The PDK used here is ASAP7 with modified .lib files: the timing, capacitance and power values were changed, while the .lef, .gds and wire RC files are unchanged. All results below are for the modified .lib, and differ from what the original PDK gives.

$ cat config.mk
export PLATFORM = asap7
export DESIGN_NAME = mcoc_boot_arb
export DESIGN_NICKNAME = d
export VERILOG_FILES = /design/src/rtl/mcoc_boot_arb.sv
export SDC_FILE = /design/constraint.sdc
export NUM_CORES = 1
export LEC_CHECK = 0
export ABC_AREA = 0
export BUFFER_PORTS_ARGS = -buffer_cell BUFx4_ASAP7_75t_R
export CAP_MARGIN = 20
export CELL_PAD_IN_SITES_DETAIL_PLACEMENT = 1
export CELL_PAD_IN_SITES_GLOBAL_PLACEMENT = 1
export CORE_ASPECT_RATIO = 1.4
export CORE_MARGIN = 1
export CORE_UTILIZATION = 31
export CORNER = WC
export CTS_BUF_LIST = BUFx4_ASAP7_75t_R BUFx8_ASAP7_75t_R BUFx16f_ASAP7_75t_R
export DETAILED_ROUTE_END_ITERATION = 6
export GPL_TIMING_DRIVEN = 0
export MAX_ROUTING_LAYER = M5
export PLACE_DENSITY_LB_ADDON = 0.1
export SLEW_MARGIN = 10
export SYNTH_ARGS = -nofsm -noshare
export SYNTH_HDL_FRONTEND = slang
export SYNTH_SLANG_ARGS = --single-unit
export WC_NLDM_LIB_FILES = /design/modified/asap7sc7p5t_AO_RVT_SS_nldm_211120.lib /design/modified/asap7sc7p5t_INVBUF_RVT_SS_nldm_220122.lib /design/modified/asap7sc7p5t_OA_RVT_SS_nldm_211120.lib /design/modified/asap7sc7p5t_SIMPLE_RVT_SS_nldm_211120.lib /design/modified/asap7sc7p5t_SEQ_RVT_SS_nldm_220123.lib
$ cat constraint.sdc
# times in ps, capacitances in fF
create_clock -name clk -period 300 [get_ports clk]
set_input_delay 60 -clock clk [delete_from_list [all_inputs] [get_ports clk]]
set_output_delay 60 -clock clk [all_outputs]
set_load 3 [all_outputs]
$ cat src/rtl/mcoc_boot_arb.sv
// -----------------------------------------------------------------------------
// mcoc_boot_arb
//
// Purpose:
//   Two-port arbiter and read sequencer for the 32-bit boot ROM fetch port.
//   The CPU instruction fetch (port I) and the debug/loader data read
//   (port D) share the port. The block issues one read per cycle, tracks
//   which port owns each read in flight, and routes each response back to
//   that port. It also checks every address against the ROM size.
//
//   Pipeline (t = grant cycle):
//     t   : combinational grant, winner's address/width selected
//     t+1 : fadr/fcmdl presented to the ROM (stage 1 holds owner + range)
//     t+2 : ROM data on fdat, stage 2 steers it to the owner
//   The latency is a fixed 2 cycles. Responses return in issue order, and
//   there is no response backpressure.
//
// Parameters:
//   ROM_AW : byte-address width of the ROM. An address is out of range when
//            any of adr[15:ROM_AW] is set.
//   RR_EN  : 1 = round-robin between I and D. 0 = fixed priority, I wins.
//
// Ports:
//   clk, rst_n       : clock, asynchronous active-low reset
//   i_req/i_adr/i_cmdl : instruction read request, byte address, width
//   i_gnt            : I request accepted this cycle
//   i_vld/i_dat      : I response valid / data (0 when out of range)
//   d_req/d_adr/d_cmdl : data read request, byte address, width
//   d_gnt            : D request accepted this cycle
//   d_vld/d_dat      : D response valid / data (0 when out of range)
//   d_err            : qualifies d_vld, the address was out of range
//   fadr/fcmdl       : registered ROM address / width select
//   fdat             : ROM read data, registered inside the ROM
// -----------------------------------------------------------------------------
module mcoc_boot_arb #(
  parameter int ROM_AW = 8,
  parameter bit RR_EN  = 1'b1
) (
  input  logic        clk,
  input  logic        rst_n,
  input  logic        i_req,
  input  logic [15:0] i_adr,
  input  logic        i_cmdl,
  output logic        i_gnt,
  output logic        i_vld,
  output logic [31:0] i_dat,
  input  logic        d_req,
  input  logic [15:0] d_adr,
  input  logic        d_cmdl,
  output logic        d_gnt,
  output logic        d_vld,
  output logic [31:0] d_dat,
  output logic        d_err,
  output logic [15:0] fadr,
  output logic        fcmdl,
  input  logic [31:0] fdat
);

  // Owner tags carried down the pipeline.
  localparam logic TAG_I = 1'b0;
  localparam logic TAG_D = 1'b1;

  // True when the address reaches past the ROM (any bit at or above ROM_AW).
  function automatic logic addr_oor(input logic [15:0] adr);
    logic [15:0] hi;
    hi = adr >> ROM_AW;
    return (hi != 16'h0000);
  endfunction

  // Arbitration state and pipeline stages.
  logic        rr_last_r;   // last granted port, reset to D so I wins first
  logic        s1_vld_r;
  logic        s1_tag_r;
  logic        s1_oor_r;
  logic        s2_vld_r;
  logic        s2_tag_r;
  logic        s2_oor_r;

  // Winner selection results.
  logic        gnt_any_s;
  logic        win_tag_s;
  logic [15:0] win_adr_s;
  logic        win_cmdl_s;
  logic [31:0] resp_dat_s;

  // Grant decision: a single requester always wins. On contention, pick by
  // round-robin (the port not granted last) or by fixed I priority.
  always_comb begin
    i_gnt = 1'b0;
    d_gnt = 1'b0;
    if (i_req && d_req) begin
      if ((RR_EN == 1'b1) && (rr_last_r == TAG_I)) begin
        d_gnt = 1'b1;
      end else begin
        i_gnt = 1'b1;
      end
    end else if (i_req) begin
      i_gnt = 1'b1;
    end else if (d_req) begin
      d_gnt = 1'b1;
    end else begin
      i_gnt = 1'b0;
      d_gnt = 1'b0;
    end
  end

  // Steer the winner's address and width towards the issue register.
  always_comb begin
    gnt_any_s  = i_gnt | d_gnt;
    win_tag_s  = TAG_I;
    win_adr_s  = i_adr;
    win_cmdl_s = i_cmdl;
    if (d_gnt) begin
      win_tag_s  = TAG_D;
      win_adr_s  = d_adr;
      win_cmdl_s = d_cmdl;
    end else begin
      win_tag_s  = TAG_I;
      win_adr_s  = i_adr;
      win_cmdl_s = i_cmdl;
    end
  end

  // Issue stage: launch the granted read to the ROM and record its owner.
  // With no grant the ROM address holds and stage 1 empties.
  always_ff @(posedge clk or negedge rst_n) begin
    if (!rst_n) begin
      fadr      <= 16'h0000;
      fcmdl     <= 1'b0;
      s1_vld_r  <= 1'b0;
      s1_tag_r  <= TAG_I;
      s1_oor_r  <= 1'b0;
      rr_last_r <= TAG_D;
    end else begin
      if (gnt_any_s) begin
        fadr      <= win_adr_s;
        fcmdl     <= win_cmdl_s;
        s1_vld_r  <= 1'b1;
        s1_tag_r  <= win_tag_s;
        s1_oor_r  <= addr_oor(win_adr_s);
        rr_last_r <= win_tag_s;
      end else begin
        s1_vld_r  <= 1'b0;
      end
    end
  end

  // Data stage: follows the ROM's own output register by one edge.
  always_ff @(posedge clk or negedge rst_n) begin
    if (!rst_n) begin
      s2_vld_r <= 1'b0;
      s2_tag_r <= TAG_I;
      s2_oor_r <= 1'b0;
    end else begin
      s2_vld_r <= s1_vld_r;
      s2_tag_r <= s1_tag_r;
      s2_oor_r <= s1_oor_r;
    end
  end

  // Response steering: only the owner sees data. Out-of-range reads return
  // zero. Only port D gets an error flag, because the CPU traps I-side range
  // faults elsewhere.
  always_comb begin
    i_vld = 1'b0;
    d_vld = 1'b0;
    i_dat = 32'h0000_0000;
    d_dat = 32'h0000_0000;
    d_err = 1'b0;
    if (s2_oor_r) begin
      resp_dat_s = 32'h0000_0000;
    end else begin
      resp_dat_s = fdat;
    end
    if (s2_vld_r) begin
      if (s2_tag_r == TAG_D) begin
        d_vld = 1'b1;
        d_dat = resp_dat_s;
        d_err = s2_oor_r;
      end else begin
        i_vld = 1'b1;
        i_dat = resp_dat_s;
      end
    end else begin
      i_vld = 1'b0;
      d_vld = 1'b0;
    end
  end

endmodule

$ cat asap7_excerpts/config.mk
# Some lines of asap7/config.mk
# The design's config.mk overrides what is set with ?=.
export DONT_USE_CELLS          = *x1p*_ASAP7* *xp*_ASAP7*
export DONT_USE_CELLS          += SDF* ICG*
export IO_PLACER_H             ?= M4
export IO_PLACER_V             ?= M5
export MIN_ROUTING_LAYER       ?= M2
export MIN_CLK_ROUTING_LAYER   ?= M4
export MAX_ROUTING_LAYER       ?= M7
$ cat asap7_excerpts/tech.lef
# Some lines of asap7/lef/asap7_tech_1x_201209.lef
LAYER M1
  TYPE ROUTING ;
  DIRECTION VERTICAL ;
  PITCH 0.036 ;
  WIDTH 0.018 ;
END M1
LAYER M2
  TYPE ROUTING ;
  DIRECTION HORIZONTAL ;
  WIDTH 0.018 ;
  PITCH 0.045 0.036 ;
END M2
LAYER M3
  TYPE ROUTING ;
  DIRECTION VERTICAL ;
  PITCH 0.036 ;
  WIDTH 0.018 ;
END M3
LAYER M4
  TYPE ROUTING ;
  DIRECTION HORIZONTAL ;
  PITCH 0.048 ;
  WIDTH 0.024 ;
END M4
LAYER M5
  TYPE ROUTING ;
  DIRECTION VERTICAL ;
  PITCH 0.048 ;
  WIDTH 0.024 ;
END M5
LAYER M6
  TYPE ROUTING ;
  DIRECTION HORIZONTAL ;
  PITCH 0.064 ;
  WIDTH 0.032 ;
END M6
LAYER M7
  TYPE ROUTING ;
  DIRECTION VERTICAL ;
  PITCH 0.064 ;
  WIDTH 0.032 ;
  TYPE ROUTING ;
  DIRECTION VERTICAL ;
END M7
# Some lines of asap7/lef/asap7sc7p5t_28_R_1x_220121a.lef
SITE asap7sc7p5t
  CLASS CORE ;
  SIZE 0.054 BY 0.270 ;
END asap7sc7p5t
$ cat asap7_excerpts/setRC.tcl
# Some lines of asap7/setRC.tcl
# kohm/um and fF/um, for estimates until the routed wires are extracted.
set_layer_rc -layer M2 -resistance 4.62311E-02 -capacitance 1.84542E-01
set_layer_rc -layer M3 -resistance 3.63251E-02 -capacitance 1.53955E-01
set_layer_rc -layer M4 -resistance 2.03083E-02 -capacitance 1.89434E-01
set_layer_rc -layer M5 -resistance 1.93005E-02 -capacitance 1.71593E-01
set_layer_rc -layer M6 -resistance 1.18619E-02 -capacitance 1.76146E-01
set_layer_rc -layer M7 -resistance 1.25311E-02 -capacitance 1.47030E-01
set_wire_rc -signal -resistance 3.23151E-02 -capacitance 1.73323E-01
set_wire_rc -clock -resistance 5.13971E-02 -capacitance 1.44549E-01
$ cat asap7_excerpts/modified/cells.lib
/* modified .lib (not the original values) */
/* An excerpt, not the whole library; the values are the modified ones that the flow read. Cells:
   for some kinds of gate, the type with the most total area after synthesis of run 1. Some cells of
   the worst setup path after synthesis of run 1 are included. Delay tables are given for some arcs
   of that path, cut to the rows and columns near its slews and loads. The other tables are samples,
   cut to their first index points. Units and nominal conditions, the same in each file, are given
   once. Other cells, attributes and tables are omitted. */
/* /design/modified/asap7sc7p5t_AO_RVT_SS_nldm_211120.lib (modified) */
library (asap7sc7p5t_AO_RVT_SS_nldm_211120) {
  delay_model : table_lookup;
  capacitive_load_unit (1,ff);
  leakage_power_unit : "1pW";
  time_unit : "1ps";
  voltage_unit : "1V";
  input_threshold_pct_fall : 50;
  input_threshold_pct_rise : 50;
  nom_voltage : 0.63;
  output_threshold_pct_fall : 50;
  output_threshold_pct_rise : 50;
  slew_lower_threshold_pct_fall : 10;
  slew_lower_threshold_pct_rise : 10;
  slew_upper_threshold_pct_fall : 90;
  slew_upper_threshold_pct_rise : 90;
  lu_table_template (delay_template_7x7_x1) {
    variable_1 : input_net_transition;
    variable_2 : total_output_net_capacitance;
  }
  power_lut_template (power_template_7x7_x1) {
    variable_1 : input_transition_time;
    variable_2 : total_output_net_capacitance;
  }
  cell (AO21x1_ASAP7_75t_R) {
    area : 0.08748;
    leakage_power () {
      value : 1292.41;
    }
    pin (Y) {
      direction : output;
      function : "(A1 * A2) + (B)";
      timing () {
        related_pin : "A1";
        timing_sense : positive_unate;
        timing_type : combinational;
        cell_rise (delay_template_7x7_x1) {
          index_1 ("5, 10, 20");
          index_2 ("0.72, 1.44, 2.88");
          values ( \
            "19.6243, 23.8002, 31.4939", \
            "20.6286, 24.807, 32.4995", \
            "22.5709, 26.722, 34.4171" \
          );
        }
      }
      internal_power () {
        related_pin : "B";
        when : "(!A1 * !A2)";
        rise_power (power_template_7x7_x1) {
          index_1 ("5, 10");
          index_2 ("0.72, 1.44, 2.88");
          values ( \
            "0.0974295, 0.100626, 0.103068", \
            "0.0946073, 0.0979271, 0.100601" \
          );
        }
      }
    }
    pin (A1) {
      direction : input;
      capacitance : 0.41675;
      rise_capacitance : 0.41675;
      fall_capacitance : 0.410719;
    }
    pin (A2) {
      direction : input;
      capacitance : 0.427884;
      rise_capacitance : 0.427691;
      fall_capacitance : 0.427884;
    }
    pin (B) {
      direction : input;
      capacitance : 0.428604;
      rise_capacitance : 0.425526;
      fall_capacitance : 0.428604;
    }
  }
}
/* /design/modified/asap7sc7p5t_INVBUF_RVT_SS_nldm_220122.lib (modified) */
library (asap7sc7p5t_INVBUF_RVT_SS_nldm_211120) {
  lu_table_template (delay_template_7x7_x1) {
    variable_1 : input_net_transition;
    variable_2 : total_output_net_capacitance;
  }
  cell (BUFx2_ASAP7_75t_R) {
    area : 0.0729;
    leakage_power () {
      value : 1904.76;
    }
    pin (Y) {
      direction : output;
      function : "A";
      timing () {
        related_pin : "A";
        timing_sense : positive_unate;
        timing_type : combinational;
        cell_rise (delay_template_7x7_x1) {
          index_1 ("20, 40");
          index_2 ("5.76, 11.52");
          values ( \
            "39.0107, 55.2711", \
            "44.9567, 61.1441" \
          );
        }
      }
    }
    pin (A) {
      direction : input;
      capacitance : 0.45585;
      rise_capacitance : 0.45585;
      fall_capacitance : 0.455738;
    }
  }
  cell (INVx1_ASAP7_75t_R) {
    area : 0.04374;
    leakage_power () {
      value : 728.373;
    }
    pin (Y) {
      direction : output;
      function : "!A";
      timing () {
        related_pin : "A";
        timing_sense : negative_unate;
        timing_type : combinational;
        cell_rise (delay_template_7x7_x1) {
          index_1 ("40, 80");
          index_2 ("0.72, 1.44");
          values ( \
            "20.1677, 26.8262", \
            "26.7299, 36.0015" \
          );
        }
      }
    }
    pin (A) {
      direction : input;
      capacitance : 0.636643;
      rise_capacitance : 0.636643;
      fall_capacitance : 0.635923;
    }
  }
}
/* /design/modified/asap7sc7p5t_OA_RVT_SS_nldm_211120.lib (modified) */
library (asap7sc7p5t_OA_RVT_SS_nldm_211120) {
  lu_table_template (delay_template_7x7_x1) {
    variable_1 : input_net_transition;
    variable_2 : total_output_net_capacitance;
  }
  cell (OA211x2_ASAP7_75t_R) {
    area : 0.11664;
    leakage_power () {
      value : 2267.17;
    }
    pin (Y) {
      direction : output;
      function : "(A1 * B * C) + (A2 * B * C)";
      timing () {
        related_pin : "A1";
        timing_sense : positive_unate;
        timing_type : combinational;
        cell_rise (delay_template_7x7_x1) {
          index_1 ("5, 10");
          index_2 ("1.44, 2.88");
          values ( \
            "26.1054, 30.6073", \
            "27.0628, 31.5536" \
          );
        }
      }
    }
    pin (A1) {
      direction : input;
      capacitance : 0.398216;
      rise_capacitance : 0.396048;
      fall_capacitance : 0.398216;
    }
    pin (A2) {
      direction : input;
      capacitance : 0.423635;
      rise_capacitance : 0.423635;
      fall_capacitance : 0.423239;
    }
    pin (B) {
      direction : input;
      capacitance : 0.321149;
      rise_capacitance : 0.321149;
      fall_capacitance : 0.316743;
    }
    pin (C) {
      direction : input;
      capacitance : 0.330137;
      rise_capacitance : 0.330137;
      fall_capacitance : 0.324077;
    }
  }
}
/* /design/modified/asap7sc7p5t_SIMPLE_RVT_SS_nldm_211120.lib (modified) */
library (asap7sc7p5t_SIMPLE_RVT_SS_nldm_211120) {
  lu_table_template (delay_template_7x7_x1) {
    variable_1 : input_net_transition;
    variable_2 : total_output_net_capacitance;
  }
  power_lut_template (power_template_7x7_x1) {
    variable_1 : input_transition_time;
    variable_2 : total_output_net_capacitance;
  }
  cell (AND2x2_ASAP7_75t_R) {
    area : 0.08748;
    pin (Y) {
      direction : output;
      function : "(A * B)";
      timing () {
        related_pin : "A";
        timing_sense : positive_unate;
        timing_type : combinational;
        cell_rise (delay_template_7x7_x1) {
          index_1 ("20, 40, 80");
          index_2 ("2.88, 5.76, 11.52");
          values ( \
            "30.0535, 37.961, 52.8714", \
            "33.8441, 41.746, 56.7406", \
            "39.9906, 48.0356, 63.0543" \
          );
        }
      }
    }
    pin (A) {
      direction : input;
      capacitance : 0.456446;
      rise_capacitance : 0.456446;
      fall_capacitance : 0.445897;
    }
    pin (B) {
      direction : input;
      capacitance : 0.500196;
      rise_capacitance : 0.499686;
      fall_capacitance : 0.500196;
    }
  }
  cell (AND3x1_ASAP7_75t_R) {
    area : 0.08748;
    leakage_power () {
      value : 799.134;
    }
    pin (Y) {
      direction : output;
      function : "(A * B * C)";
      timing () {
        related_pin : "C";
        timing_sense : positive_unate;
        timing_type : combinational;
        cell_rise (delay_template_7x7_x1) {
          index_1 ("40, 80");
          index_2 ("2.88, 5.76");
          values ( \
            "45.3051, 60.2998", \
            "50.4768, 65.6304" \
          );
        }
      }
      internal_power () {
        related_pin : "C";
        rise_power (power_template_7x7_x1) {
          index_1 ("5, 10, 20");
          index_2 ("0.72, 1.44");
          values ( \
            "0.0977329, 0.101365", \
            "0.0954005, 0.0989516", \
            "0.0921515, 0.0954778" \
          );
        }
      }
    }
    pin (A) {
      direction : input;
      capacitance : 0.559641;
      rise_capacitance : 0.557987;
      fall_capacitance : 0.559641;
    }
    pin (B) {
      direction : input;
      capacitance : 0.521356;
      rise_capacitance : 0.521356;
      fall_capacitance : 0.512024;
    }
    pin (C) {
      direction : input;
      capacitance : 0.52055;
      rise_capacitance : 0.52055;
      fall_capacitance : 0.509415;
    }
  }
  cell (NAND2x1_ASAP7_75t_R) {
    area : 0.08748;
    leakage_power () {
      value : 795.522;
    }
    pin (Y) {
      direction : output;
      function : "(!A) + (!B)";
      timing () {
        related_pin : "A";
        timing_sense : negative_unate;
        timing_type : combinational;
        cell_rise (delay_template_7x7_x1) {
          index_1 ("5, 10");
          index_2 ("0.72, 1.44, 2.88");
          values ( \
            "9.20868, 12.1286, 17.8455", \
            "10.2202, 13.1652, 18.9058" \
          );
        }
      }
    }
    pin (A) {
      direction : input;
      capacitance : 0.841658;
      rise_capacitance : 0.841658;
      fall_capacitance : 0.812102;
    }
    pin (B) {
      direction : input;
      capacitance : 0.841244;
      rise_capacitance : 0.84116;
      fall_capacitance : 0.841244;
    }
  }
  cell (NOR2x1_ASAP7_75t_R) {
    area : 0.08748;
    leakage_power () {
      value : 1433.68;
    }
    pin (Y) {
      direction : output;
      function : "(!A * !B)";
      timing () {
        related_pin : "A";
        timing_sense : negative_unate;
        timing_type : combinational;
        cell_rise (delay_template_7x7_x1) {
          index_1 ("5, 10, 20");
          index_2 ("0.72, 1.44");
          values ( \
            "12.5502, 16.7353", \
            "14.0191, 18.2353", \
            "16.562, 20.8096" \
          );
        }
      }
    }
    pin (A) {
      direction : input;
      capacitance : 1.05303;
      rise_capacitance : 1.02266;
      fall_capacitance : 1.05303;
    }
    pin (B) {
      direction : input;
      capacitance : 1.07033;
      rise_capacitance : 1.07033;
      fall_capacitance : 1.0684;
    }
  }
  cell (OR4x1_ASAP7_75t_R) {
    area : 0.10206;
    leakage_power () {
      value : 939.985;
    }
    pin (Y) {
      direction : output;
      function : "(A) + (B) + (C) + (D)";
      timing () {
        related_pin : "A";
        timing_sense : positive_unate;
        timing_type : combinational;
        cell_rise (delay_template_7x7_x1) {
          index_1 ("5, 10");
          index_2 ("0.72, 1.44");
          values ( \
            "15.0799, 18.8972", \
            "16.5458, 20.3639" \
          );
        }
      }
    }
    pin (A) {
      direction : input;
      capacitance : 0.587227;
      rise_capacitance : 0.587227;
      fall_capacitance : 0.58424;
    }
    pin (B) {
      direction : input;
      capacitance : 0.540473;
      rise_capacitance : 0.53369;
      fall_capacitance : 0.540473;
    }
    pin (C) {
      direction : input;
      capacitance : 0.536204;
      rise_capacitance : 0.527824;
      fall_capacitance : 0.536204;
    }
    pin (D) {
      direction : input;
      capacitance : 0.556443;
      rise_capacitance : 0.546208;
      fall_capacitance : 0.556443;
    }
  }
  cell (TIEHIx1_ASAP7_75t_R) {
    area : 0.04374;
    leakage_power () {
      value : 0.654542;
    }
    pin (H) {
      direction : output;
      function : "1";
    }
  }
}
/* /design/modified/asap7sc7p5t_SEQ_RVT_SS_nldm_220123.lib (modified) */
library (asap7sc7p5t_SEQ_RVT_SS_nldm_220123) {
  lu_table_template (delay_template_7x7) {
    variable_1 : input_net_transition;
    variable_2 : total_output_net_capacitance;
  }
  power_lut_template (passive_power_template_7x1) {
    variable_1 : input_transition_time;
  }
  cell (DFFASRHQNx1_ASAP7_75t_R) {
    area : 0.37908;
    leakage_power () {
      value : 2002.19;
    }
    pin (QN) {
      direction : output;
      function : "IQN";
      timing () {
        related_pin : "CLK";
        timing_sense : non_unate;
        timing_type : rising_edge;
        cell_fall (delay_template_7x7) {
          index_1 ("5, 10");
          index_2 ("0.72, 1.44, 2.88");
          values ( \
            "66.6866, 74.4497, 86.232", \
            "68.2072, 75.9878, 87.7725" \
          );
        }
      }
    }
    pin (CLK) {
      direction : input;
      capacitance : 0.329826;
      rise_capacitance : 0.329826;
      fall_capacitance : 0.329381;
      internal_power () {
        when : "(!D * !RESETN * !SETN * !QN)";
        rise_power (passive_power_template_7x1) {
          index_1 ("5, 10, 20");
          values ( \
            "0.231372, 0.229659, 0.226945" \
          );
        }
      }
    }
    pin (D) {
      direction : input;
      capacitance : 0.401136;
      rise_capacitance : 0.401136;
      fall_capacitance : 0.396487;
    }
    pin (RESETN) {
      direction : input;
      capacitance : 0.535059;
      rise_capacitance : 0.535059;
      fall_capacitance : 0.53281;
    }
    pin (SETN) {
      direction : input;
      capacitance : 0.780072;
      rise_capacitance : 0.780072;
      fall_capacitance : 0.779684;
    }
    ff (IQN,IQNN) {
      clear : "!SETN";
      clocked_on : "CLK";
      next_state : "!D";
      preset : "!RESETN";
    }
  }
}
Results with the modified .lib:
* Word-level counts from Yosys, hierarchy flattened
Cells that the tools add are included.
** Cells by class
- Mux-type cells :: 22
- Bitwise gates (word level) :: 1
- Reductions and logical operators :: 2
** Operator list (count)
- two-way mux 32 bit :: 5
- two-way mux 1 bit :: 16
- two-way mux 16 bit :: 1
- nonzero test 16 bit :: 1
- logical AND 1 bit :: 1
- bitwise OR 1 bit :: 1
** Storage, ports and cells
- Bits in registers :: 24
- Input port bits :: 70
- Output and inout port bits :: 86
- Logic and storage cells :: 34

* Longest topological paths before layout
Gate-level depths: netlist of run 1.
- Depth after elaboration :: 5
- Gate-level depth with buffers :: 8
- Mapped depth without buffers :: 5

* Worst setup path before layout of run 1
No wires, ideal clock.
- Path type :: register to output
- From :: register s2_vld_r
- To :: output port i_dat[22]
- Arrival :: 220.9 ps
- Required time :: 240.0 ps
- Path slack :: 19.1 ps
- Cell stages (with the launch flop) :: 5
- Path buffers :: 1
- Cell sequence :: DFFASRHQNx1 > INVx1 > AND2x2 > BUFx2 > AND3x1
** On the way
- Cells in the longest elaborated chain, start to end :: 1
** Ends and longest elaborated chain
- start, declared :: RTL line 75 : logic s2_vld_r;
- start signal, assigned :: RTL line 155 : s2_vld_r <= s1_vld_r;
- two-way mux 32 bit :: RTL line 175 : if (s2_vld_r) begin
- end, declared :: RTL line 46 : output logic [31:0] i_dat,
No other way between the ends.

* Worst setup path after layout of run 1
- From :: register s2_vld_r
- To :: output port d_dat[23]
** On the way
- Cells in the longest elaborated chain, start to end :: 1
** Ends and longest elaborated chain
- two-way mux 32 bit :: RTL line 175
- end, declared :: RTL line 52 : output logic [31:0] d_dat,
No other way between the ends.

* Use of the excerpt's cells after synthesis of run 1
** Cells by type
- DFFASRHQNx1 :: count 24, area of all instances 9.098 um^2
- AND3x1 :: count 64, area of all instances 5.599 um^2
- AO21x1 :: count 19, area of all instances 1.662 um^2
- BUFx2 :: count 21, area of all instances 1.531 um^2
- OA211x2 :: count 9, area of all instances 1.050 um^2
- INVx1 :: count 23, area of all instances 1.006 um^2
- AND2x2 :: count 10, area of all instances 0.875 um^2
- NOR2x1 :: count 3, area of all instances 0.262 um^2
- OR4x1 :: count 2, area of all instances 0.204 um^2
- NAND2x1 :: count 1, area of all instances 0.087 um^2
- TIEHIx1 :: count 1, area of all instances 0.044 um^2
- types not in the excerpt (13) :: count 54, area of all instances 7.057 um^2
- all cells :: count 231, area of all instances 28.475 um^2

* Cell delays on the worst setup path before layout of run 1
No wires, ideal clock.
** Start of the path
- Path type :: register to output
- Launch clock arrival :: 0.0 ps
** Arcs
- DFFASRHQNx1 :: pins CLK to QN, edge in and out rise to fall, slew at the input 0.0 ps, load 2.23 fF, cell delay 79.4 ps, arrival at the output 79.4 ps
- INVx1 :: pins A to Y, edge in and out fall to rise, slew at the input 44.2 ps, load 0.46 fF, cell delay 18.3 ps, arrival at the output 97.7 ps
- AND2x2 :: pins A to Y, edge in and out rise to rise, slew at the input 21.2 ps, load 2.93 fF, cell delay 30.4 ps, arrival at the output 128.1 ps
- BUFx2 :: pins A to Y, edge in and out rise to rise, slew at the input 23.0 ps, load 7.68 fF, cell delay 45.3 ps, arrival at the output 173.5 ps
- AND3x1 :: pins C to Y, edge in and out rise to rise, slew at the input 52.0 ps, load 3.00 fF, cell delay 47.5 ps, arrival at the output 220.9 ps
** At the end point
- Arrival :: 220.9 ps
- Required time :: 240.0 ps
- Path slack :: 19.1 ps

Results with the modified .lib:
==> metrics.md, run 1 <==
| Metric | Value |
|---|---|
| Register area share after synthesis | `0.320` |
| Max VDD drop | `1.89 mV` |
| Actual slew at the worst max-slew pin | `between 60 and 70 ps` |
| M4 wire len | `around 71 um` |
| Hold Path Class | `input pin to asynchronous set/reset pin` |
| Yosys top cell by area | `DFFASRHQNx1` |
| Relative slew slack | `0.786` |
| Clk buf depth | `2` |
| Sequential Power Share | `0.338` |
| Residual DRC | `0` |
| Core Region | `89.1 sq um` |
| Final hold viol count | `0` |
| Final Cell Area | `about 54 sq um` |
| Synthesized area per cell | `between 0.1 and 0.15 sq um` |
| Type of origin of the critical path | `flip-flop` |
| Crit-path max FO | `10` |
| Switching power | `about 73 uW` |
| Clock transition at path regs | `30 ps` |
| Final period util | `1.19` |
| Die footprint | `approximately 130 sq um` |
| Leakage power | `about 0.93 uW` |
| Clock Skew | `2.96 ps` |
| GRT Total Usage | `0.121` |
| Vias in the first global route | `3141` |
| Drt via density | `around 6.1` |
| Skew-Pair Late Insertion Delay | `around 64 ps` |
| Synth Register Bits | `24` |
| Max Cap Viol | `0` |
| Chip Height | `~13 um` |
| Final cell count without fillers | `512` |
| PD cells | `4460 nW/um^2` |
| H-tree Lvls | `1` |
| TritonCTS clock tree | `done` |
| Worst setup margin | `-55.8 ps` |
| Drt initial violations | `between 60 and 70` |
| Status | `finished with violations` |
| FILL cells | `700` |
| Drt pass-1 iters | `3` |
| Post-Syn Instances | `about 230` |
| RePlAce Congestion | `around 0.57` |
| WP data required | `roughly 240 ps` |
| First-pass GRT wire length | `~1.6 mm` |
| F_max | `about 2800 MHz` |
| Nets | `501` |
| Post-Place Cells | `490` |
| Top cell type's share of synthesized area | `0.320` |
| Pin count of the biggest net entering global routing | `25` |
| Clk pwr share | `0.138` |
| Hpwl dp | `816 um` |
| Comb power frac | `0.525` |
| M3 WL | `560 um` |
| Ant. Diodes | `0` |
| Starting Density | `0.320` |
| I/O Buffers | `about 150` |
| Ratio of cells with drive above 1 in the final layout | `0.584` |
| Core Rows | `41` |
| WS Path Type | `flip-flop to output pin` |
| Num CTS Buffers | `3` |
| Setup slack at placement | `-8.22 ps` |
| Crit path DAT | `between 200 and 300 ps` |
| Sw Ratio | `0.301` |
| M2 WL | `about 350 um` |
| Post-DP Area | `roughly 48 sq um` |
| Cell Area, Synth | `approximately 28 sq um` |
| Internal power | `about 170 uW` |
| CP Capture Type | `output pin` |
| Layout area overhead | `91.2%` |
| Setup violators final | `69` |
| Routed len/inst | `a little over 2 um` |
| RSZ-0062 raised after global routing | `true` |
| Pins Over Slew Limit | `0` |
| Hold slack | `4.79 ps` |
| GRT overflow | `0` |
| Io pins | `around 160` |
| Synthesis Warnings | `1` |
| TNS Setup | `-3228 ps` |
| Clock sink total | `24` |
| Post-layout minimum cycle time | `about 360 ps` |
| Post-route ant nets | `0` |
| Root Buffer | `BUFx4` |
| Yosys cell types | `24` |
| Via count | `between 3000 and 4000` |
| Die Width | `between 10 and 15 um` |
| Violated checks | `setup timing` |
| Area contributors post-synth | `DFFASRHQNx1 (32%), AND3x1 (20%), AO21x1 (5.8%)` |
| Routed WL | `roughly 1.1 mm` |
area by class of cell:
class / instances / area (sq um) / area share
Clock buffer: 3 / 0.306 / 0.00562
Inverter: 26 / 1.33 / 0.0244
Clock inverter: 1 / 0.0437 / 0.000803
Buffer: 35 / 5.12 / 0.0940
Timing Repair Buffer: 174 / 20.7 / 0.379
Tie cell: 24 / 1.05 / 0.0193
Multi-Input combinational cell: 143 / 14.5 / 0.266
Sequential cell: 24 / 9.10 / 0.167
Tap cell: 82 / 2.39 / 0.0439
power groups by stage:
stage	combinational (uW)	clock [uW]	sequential (uW)
after floorplan	63.2	0	83.7
after global placement	105	0	83.8
after detailed placement	106	0	84.0
after CTS	123	34.3	82.1
after global routing	133	36.1	82.4
final	127	33.4	82.1
layer usage:
layer	up-vias	part of all wire	track usage
M5	0	0.070	0.0403
M4	86	0.067	0.0289
M1	1181	-	-
M6	0	0	-
M7	-	0	-
M3	190	0.53	0.212
M2	1652	0.33	0.168
through the flow:
stage          power (uW)   util
2_1_floorplan         147      -
3_3_place_gp          189  0.534
3_5_place_dp          190  0.534
4_1_cts               240  0.602
5_1_grt               252  0.611
6_report              243  0.611
synthesized netlist by cell type, drive strengths merged:
master / instances
AND3: 64
BUF: 37
INV: 26
DFFASRHQN: 24
AO21: 19
AND2: 10
OA21: 10
AO32: 9
OA211: 9
AO221: 8
AO211: 3
NOR2: 3
AOI21: 2
OR4: 2
NAND2: 1
OA33: 1
OR2: 1
OR3: 1
TIEHI: 1
path summary, 6_finish.rpt:
| path | start | to | slack, ps | cells past startpoint |
|---|---|---|---|---|
| max | s2_vld_r | d_dat[23] | -56 | 5 |
| min | rst_n | fadr[11] | 5 | 1 |
| min reg2reg | s1_vld_r | s2_vld_r | 58 | 1 |
| max reg2reg | rr_last_r | s1_oor_r | 21 | 7 |
| min in group clk | i_adr[13] | fadr[13] | 46 | 3 |
| max in group asynchronous | rst_n | rr_last_r | 257 | 1 |
sequential cells by signal (all words and copies together), names as in the netlist:
| signal | cells |
|---|---|
| fadr | 16 |
| fcmdl | 1 |
| rr_last_r | 1 |
| s1_oor_r | 1 |
| s1_tag_r | 1 |
| s1_vld_r | 1 |
| s2_oor_r | 1 |
| s2_tag_r | 1 |
| s2_vld_r | 1 |
placed cells by master (no fill, tap or decap), types with 2 or more instances in the layout:
| cell type | Yosys | final |
|---|---|---|
| NOR2x1 | 3 | 2 |
| AO32x1 | 9 | 9 |
| AND2x2 | 10 | 9 |
| TIEHIx1 | 1 | 24 |
| DFFASRHQNx1 | 24 | 24 |
| OA211x2 | 9 | 9 |
| BUFx3 | 6 | 26 |
| AOI21x1 | 2 | 2 |
| AO211x2 | 3 | 3 |
| AO221x1 | 8 | 8 |
| BUFx2 | 21 | 7 |
| INVx6 | 0 | 2 |
| OR4x1 | 2 | 2 |
| BUFx12f | 3 | 9 |
| OA21x2 | 10 | 10 |
| BUFx6f | 7 | 82 |
| AND3x1 | 64 | 63 |
| BUFx4 | 0 | 88 |
| INVx1 | 23 | 24 |
| AO21x1 | 19 | 19 |
critical path: stages (launching register included):
cell and delay [ps]:
DFFASRHQNx1 84, BUFx6f 31, NOR2x2 23, BUFx6f 32, AND3x1 35, BUFx6f 25
what timing repair did:
| action | 4_1_cts | 5_1_grt |
|---|---|---|
| resized for setup | 179 | 7 |
| endpoints found under the hold margin | 0 | 0 |
| hold buffers | 0 | 0 |
| cloned | 2 | 0 |
| endpoints found under the setup margin | 69 | 69 |
| pin swaps | 22 | 14 |
| setup buffers | 10 | 8 |
cell families after synthesis:
logic type,after synthesis,share of synthesized area
AO/OA/AOI/OAI,61,0.247
buffers and inverters,63,0.179
flip-flops,24,0.320
other,1,0.00154
AND/OR/NAND/NOR,82,0.253
(Power assumes the default switching activity.)
==> inputs of run 2 (changes only) <==
CELL_PAD_IN_SITES_DETAIL_PLACEMENT = not set   (was 1)
CELL_PAD_IN_SITES_GLOBAL_PLACEMENT = not set   (was 1)
CORE_MARGIN = not set   (was 1)
CORE_UTILIZATION = 35   (was 31)
PLACE_DENSITY = 0.69   (was not set)
PLACE_DENSITY_LB_ADDON = not set   (was 0.1)
Results with the modified .lib:
==> metrics.md, run 2 (synthesized netlist as in run 1, its figures left out) <==
| Metric | Value |
|---|---|
| First-pass GRT wire length | `1.50 mm (-6.8%)` |
| PD cells | `4470 nW/um^2 (+0.23%)` |
| Max Cap Viol | `0 (unchanged)` |
| Core Region | `79.6 sq um (-11%)` |
| Post-Place Cells | `486 (-0.82%)` |
| GRT Total Usage | `0.127 (+0.00503)` |
| Skew-Pair Late Insertion Delay | `64 ps (about the same)` |
| Relative slew slack | `0.788 (+0.00247)` |
| Pins Over Slew Limit | `0 (unchanged)` |
| FILL cells | `442 (-37%)` |
| Drt pass-1 iters | `4 (+1)` |
| CP Capture Type | `output pin` |
| Comb power frac | `0.517 (-0.008)` |
| Die footprint | `122 sq um (-9.5%)` |
| Sw Ratio | `0.299 (-0.00135)` |
| Vias in the first global route | `2990 (-4.8%)` |
| TritonCTS clock tree | `done` |
| Status | `finished with violations` |
| Hpwl dp | `793 um (-2.8%)` |
| Max FFs per register | `16 (unchanged)` |
| F_max | `2770 MHz (-1.5%)` |
| Actual slew at the worst max-slew pin | `67.8 ps (-0.790 ps)` |
| Type of origin of the critical path | `flip-flop` |
| Biggest register | `fadr` |
| Violated checks | `setup timing` |
| Max VDD drop | `1.88 mV (-0.50%)` |
| M4 wire len | `93 um (+31%)` |
| Die Width | `9.62 um (-4.7%)` |
| Clock sink total | `24 (unchanged)` |
| Final hold viol count | `0 (unchanged)` |
| Drt initial violations | `75 (+12%)` |
| Routed len/inst | `1.97 um (-4.4%)` |
| Ratio of cells with drive above 1 in the final layout | `0.582 (-0.00156)` |
| Crit-path max FO | `10 (unchanged)` |
| RePlAce Congestion | `0.604 (+6.2%)` |
| Clk pwr share | `0.138 (about the same)` |
| Starting Density | `0.358 (+0.0380)` |
| Core Rows | `39 (-4.9%)` |
| Final cell count without fillers | `504 (-1.6%)` |
| FF/Latch Area | `9.10 sq um (unchanged)` |
| Final period util | `1.20 (+0.0178)` |
| Post-route ant nets | `0 (unchanged)` |
| Residual DRC | `0 (unchanged)` |
| Leakage power | `0.897 uW (-3.5%)` |
| Clock transition at path regs | `31 ps (about the same)` |
| Io pins | `156 (unchanged)` |
| M3 WL | `516 um (-7.9%)` |
| Layout area overhead | `87.9%` |
| WP data required | `240 ps (about the same)` |
| Routed WL | `991 um (-5.9%)` |
| Multi-input gate area | `14.5 sq um (unchanged)` |
| Pin count of the biggest net entering global routing | `25 (unchanged)` |
| Clk buf depth | `2 (unchanged)` |
| Root Buffer | `BUFx4` |
| Crit path DAT | `301 ps (+5 ps)` |
| Setup violators final | `69 (unchanged)` |
| WS Path Type | `flip-flop to output pin` |
| Clock Skew | `3.79 ps (+0.830 ps)` |
| Number of hold buffers added after cts | `0 (unchanged)` |
| Post-layout minimum cycle time | `361 ps (+5.35 ps)` |
| Chip Height | `12.7 um (-5.0%)` |
| Via count | `2973 (-4.4%)` |
| Worst setup margin | `-61.1 ps (-5.35 ps)` |
| Nets | `497 (-0.80%)` |
| Hold Path Class | `input pin to asynchronous set/reset pin` |
| Drt via density | `5.90 (-2.9%)` |
| H-tree Lvls | `1 (unchanged)` |
| Ant. Diodes | `0 (unchanged)` |
| Most frequent cells in the layout | `BUFx4 (88), BUFx6f (82), AND3x1 (63)` |
| M2 WL | `313 um (-9.5%)` |
| Commonest non-fill, non-tap cell in the layout | `BUFx4` |
| Num CTS Buffers | `3 (unchanged)` |
| Setup slack at placement | `-8.05 ps (+0.171 ps)` |
| I/O Buffers | `154 (unchanged)` |
| GRT overflow | `0 (unchanged)` |
| Switching power | `71.6 uW (-2.0%)` |
| Sequential Power Share | `0.345 (+0.007)` |
| RSZ-0062 raised after global routing | `true` |
| Internal power | `167 uW (-1.3%)` |
-- run 2: changes by cell type in the layout (fill, tap and decap cells not counted) --
cell / previous run / this run
INVx2: 0 / 1
BUFx3: 26 / 22
BUFx12f: 9 / 6
INVx5: 0 / 1
BUFx2: 7 / 8
INVx6: 2 / 1
INVx1: 24 / 23
BUFx4f: 0 / 2
-- run 2: critical path, cell delays in order (launching register included) --
cell and delay [ps]:
DFFASRHQNx1 86, BUFx3 34, NOR2x2 23, BUFx6f 33, AND3x1 34, BUFx6f 25
-- run 2: timing repair --
item / 4_1_cts / 5_1_grt
gates cloned: 2 / 0
gates resized for setup: 170 / 11
setup buffers: 6 / 8
setup endpoints to repair: 69 / 69
pin swaps: 19 / 5
-- run 2: per-layer routing --
layer | vias to the layer above | share of wire | track usage
M4 | 84 | 0.094 | 0.0332
M1 | 1173 | - | -
M2 | 1505 | 0.32 | 0.171
M7 | - | 0 | -
M3 | 211 | 0.52 | 0.220
M6 | 0 | 0 | -
M5 | 0 | 0.069 | 0.0436
-- run 2: layout make-up --
class,count,area share
Timing Repair Buffer,170,0.378
Buffer,35,0.0877
Clock inverter,1,0.00109
Multi-Input combinational cell,143,0.270
Tie cell,24,0.0196
Tap cell,78,0.0425
Sequential cell,24,0.170
Clock buffer,3,0.00572
Inverter,26,0.0245
-- run 2: metrics by stage --
step | util | hold WS, ps | area (sq um) | total power [uW] | TNS (ps)
5_1_grt | 0.672 | 1.76 | 53.5 | 249 | -4177
6_report | 0.672 | 2.46 | 53.5 | 239 | -3554
3_5_place_dp | 0.596 | 60.6 | 47.5 | 190 | -50.7
4_1_cts | 0.661 | 3.92 | 52.6 | 238 | -3631
2_1_floorplan | - | 24.4 | 29.5 | 147 | 0
3_3_place_gp | 0.596 | 59.6 | 47.5 | 189 | -39.3
-- run 2: power by group through the flow --
stage	clock [uW]	sequential, uW	combinational [uW]
floorplan	0	83.7	63.2
global placement	0	83.9	105
detailed placement	0	84.0	106
CTS	34.9	82.5	120
global route	36.5	82.8	129
finish	33.1	82.5	124
-- run 2: worst paths after layout --
path | startpoint | end | slack (ps) | cells past startpoint
max | s2_vld_r | d_dat[14] | -61 | 5
min | rst_n | fadr[11] | 2 | 1
max reg2reg | rr_last_r | fadr[2] | 15 | 9
min reg2reg | s1_vld_r | s2_vld_r | 59 | 1
max in group asynchronous | rst_n | rr_last_r | 254 | 1
min in group clk | i_adr[15] | fadr[15] | 46 | 3
==> inputs of run 3 (changes only) <==
CTS_BUF_LIST = BUFx8_ASAP7_75t_R   (was BUFx4_ASAP7_75t_R BUFx8_ASAP7_75t_R BUFx16f_ASAP7_75t_R)
Results with the modified .lib:
==> metrics.md, run 3 (synthesized netlist as in run 1, its figures left out) <==
| Metric | Value |
|---|---|
| FF/Latch Area | `9.10 sq um (unchanged)` |
| RSZ-0062 raised after global routing | `true` |
| Crit-path max FO | `5 (-5)` |
| First-pass GRT wire length | `1.58 mm (+5.7%)` |
| Number of hold buffers added after cts | `0 (unchanged)` |
| Crit path DAT | `298 ps (-3 ps)` |
| Io pins | `156 (unchanged)` |
| Pins Over Slew Limit | `0 (unchanged)` |
| Post-layout minimum cycle time | `358 ps (-2.98 ps)` |
| Starting Density | `0.358 (unchanged)` |
| Commonest non-fill, non-tap cell in the layout | `BUFx6f` |
| GRT overflow | `0 (unchanged)` |
| GRT Total Usage | `0.134 (+0.00763)` |
| CP max stage delay | `84 ps (-2 ps)` |
| Sw Ratio | `0.289 (-0.0105)` |
| Root Buffer | `BUFx8` |
| Drt initial violations | `83 (+11%)` |
| Residual DRC | `0 (unchanged)` |
| Max Cap Viol | `0 (unchanged)` |
| Buf+Inv Stages, Crit Path | `3 (unchanged)` |
| Routed WL | `1.06 mm (+6.7%)` |
| RePlAce Congestion | `0.604 (unchanged)` |
| Ratio of cells with drive above 1 in the final layout | `0.595 (+0.0132)` |
| Violated checks | `setup timing` |
| Most frequent cells in the layout | `BUFx6f (89), BUFx4 (85), AND3x1 (61)` |
| Internal power | `184 uW (+10%)` |
| FILL cells | `412 (-6.8%)` |
| Clock sink total | `24 (unchanged)` |
| F_max | `2790 MHz (+0.83%)` |
| Setup violators final | `68 (-1.4%)` |
| Ant. Diodes | `0 (unchanged)` |
| Num CTS Buffers | `3 (unchanged)` |
| CP Capture Type | `output pin` |
| Actual slew at the worst max-slew pin | `65.7 ps (-2.10 ps)` |
| Routed len/inst | `2.06 um (+4.8%)` |
| Post-route ant nets | `0 (unchanged)` |
| Core Region | `79.6 sq um (unchanged)` |
| Die footprint | `122 sq um (unchanged)` |
| Chip Height | `12.7 um (unchanged)` |
| Clock Skew | `1.73 ps (-2.06 ps)` |
| Hold Path Class | `input pin to asynchronous set/reset pin` |
| Relative slew slack | `0.795 (+0.00657)` |
| Final hold viol count | `0 (unchanged)` |
| Drt pass-1 iters | `4 (unchanged)` |
| Max FFs per register | `16 (unchanged)` |
| Final period util | `1.19 (-0.00993)` |
| Pin count of the biggest net entering global routing | `25 (unchanged)` |
| Hpwl dp | `793 um (unchanged)` |
| Worst setup margin | `-58.1 ps (+2.98 ps)` |
| Nets | `506 (+1.8%)` |
| WP data required | `240 ps (about the same)` |
| TNS Setup | `-2986 ps (+568 ps)` |
| Via count | `3137 (+5.5%)` |
| Die Width | `9.62 um (unchanged)` |
| Slowest-stage cell, CP | `DFFASRHQNx1` |
| Crit path cell chain | `BUFx3 > NOR2x2 > BUFx6f > AND3x1 > BUFx6f` |
| Final cell count without fillers | `513 (+1.8%)` |
| Layout area overhead | `93.8%` |
| Biggest register | `fadr` |
| Drt via density | `6.12 (+3.7%)` |
| Vias in the first global route | `3091 (+3.4%)` |
| Cell family with most CP delay | `buffers and inverters` |
| Core Rows | `39 (unchanged)` |
| Status | `finished with violations` |
| Switching power | `75.2 uW (+5.0%)` |
| Most frequent CP cell | `BUFx6f` |
| Sequential Power Share | `0.316 (-0.029)` |
| Clk pwr share | `0.179 (+0.041)` |
| WS Path Type | `flip-flop to output pin` |
| H-tree Lvls | `1 (unchanged)` |
| I/O Buffers | `154 (unchanged)` |
| Post-Place Cells | `486 (unchanged)` |
| Leakage power | `0.934 uW (+4.2%)` |
| TritonCTS clock tree | `done` |
| Type of origin of the critical path | `flip-flop` |
| Clock transition at path regs | `20 ps (-10 ps)` |
| PD cells | `4720 nW/um^2 (+5.5%)` |
| Comb power frac | `0.505 (-0.012)` |
| Clk buf depth | `2 (unchanged)` |
| Max VDD drop | `2.11 mV (+12%)` |
| Multi-input gate area | `14.9 sq um (+2.8%)` |
| Skew-Pair Late Insertion Delay | `54 ps (-10 ps)` |
==> run 3: changes by cell type in the layout (fill, tap and decap cells not counted), sizes merged <==
| cell | before | now |
|---|---|---|
| NOR2 | 3 | 4 |
| BUF | 208 | 216 |
==> run 3: power groups by stage <==
stage,sequential [uW],combinational (uW),clock [uW]
floorplan,83.7,63.2,0
global placement,83.9,105,0
detailed placement,84.0,106,0
CTS,82.4,129,47.9
global route,82.7,137,49.7
finish,82.4,131,46.6
==> run 3: layout make-up <==
class,count,area share
clock buffers,3,0.00951
repair buffers,179,0.390
clock inverters,1,0.00106
inverters,26,0.0227
well taps,78,0.0412
multi-input cells,144,0.269
flip-flops and latches,24,0.165
tie cells,24,0.0190
plain buffers,34,0.0824
==> run 3: final timing paths <==
path,start,endpoint,slack (ps),depth (start not counted)
setup reg to reg,rr_last_r,fadr[2],12,9
max in group asynchronous,rst_n,rr_last_r,245,1
hold reg to reg,s1_vld_r,s2_vld_r,60,1
hold / removal,rst_n,fadr[11],15,1
setup / recovery,s2_vld_r,d_dat[14],-58,5
min in group clk,i_adr[15],fadr[15],59,3
==> run 3: stage by stage <==
step	util	total power [uW]	area, sq um	worst slack, ps	hold slack (ps)
6_report	0.693	260	55.2	-58.1	15.2
5_1_grt	0.693	270	55.2	-65.5	15.3
4_1_cts	0.679	259	54.1	-53.4	17.0
3_5_place_dp	0.596	190	47.5	-8.05	60.6
3_3_place_gp	0.596	189	47.5	-6.28	59.6
2_1_floorplan	-	147	29.5	19.1	24.4
==> run 3: worst reg2reg max path: stages (launching register included) <==
cell and delay [ps]:
DFFASRHQNx1 71, BUFx6f 27, INVx5 10, AO21x1 30, INVx2 17, BUFx6f 24
BUFx3 22, BUFx3 24, AO21x1 23, BUFx3 19
==> run 3: repair_timing <==
action | CTS | global route
pin swaps | 44 | 9
cloned | 6 | 1
setup buffers | 10 | 10
endpoints found under the setup margin | 69 | 69
gates resized for setup | 181 | 14
==> run 3: layer usage <==
layer | share of wire | up-vias | GRT usage | routed length [um]
M2 | 0.31 | 1614 | 0.184 | 326
M3 | 0.51 | 245 | 0.230 | 544
M1 | - | 1192 | - | -
M7 | 0 | - | - | 0
M5 | 0.072 | 0 | 0.0460 | 76
M6 | 0 | 0 | - | 0
M4 | 0.10 | 86 | 0.0363 | 110
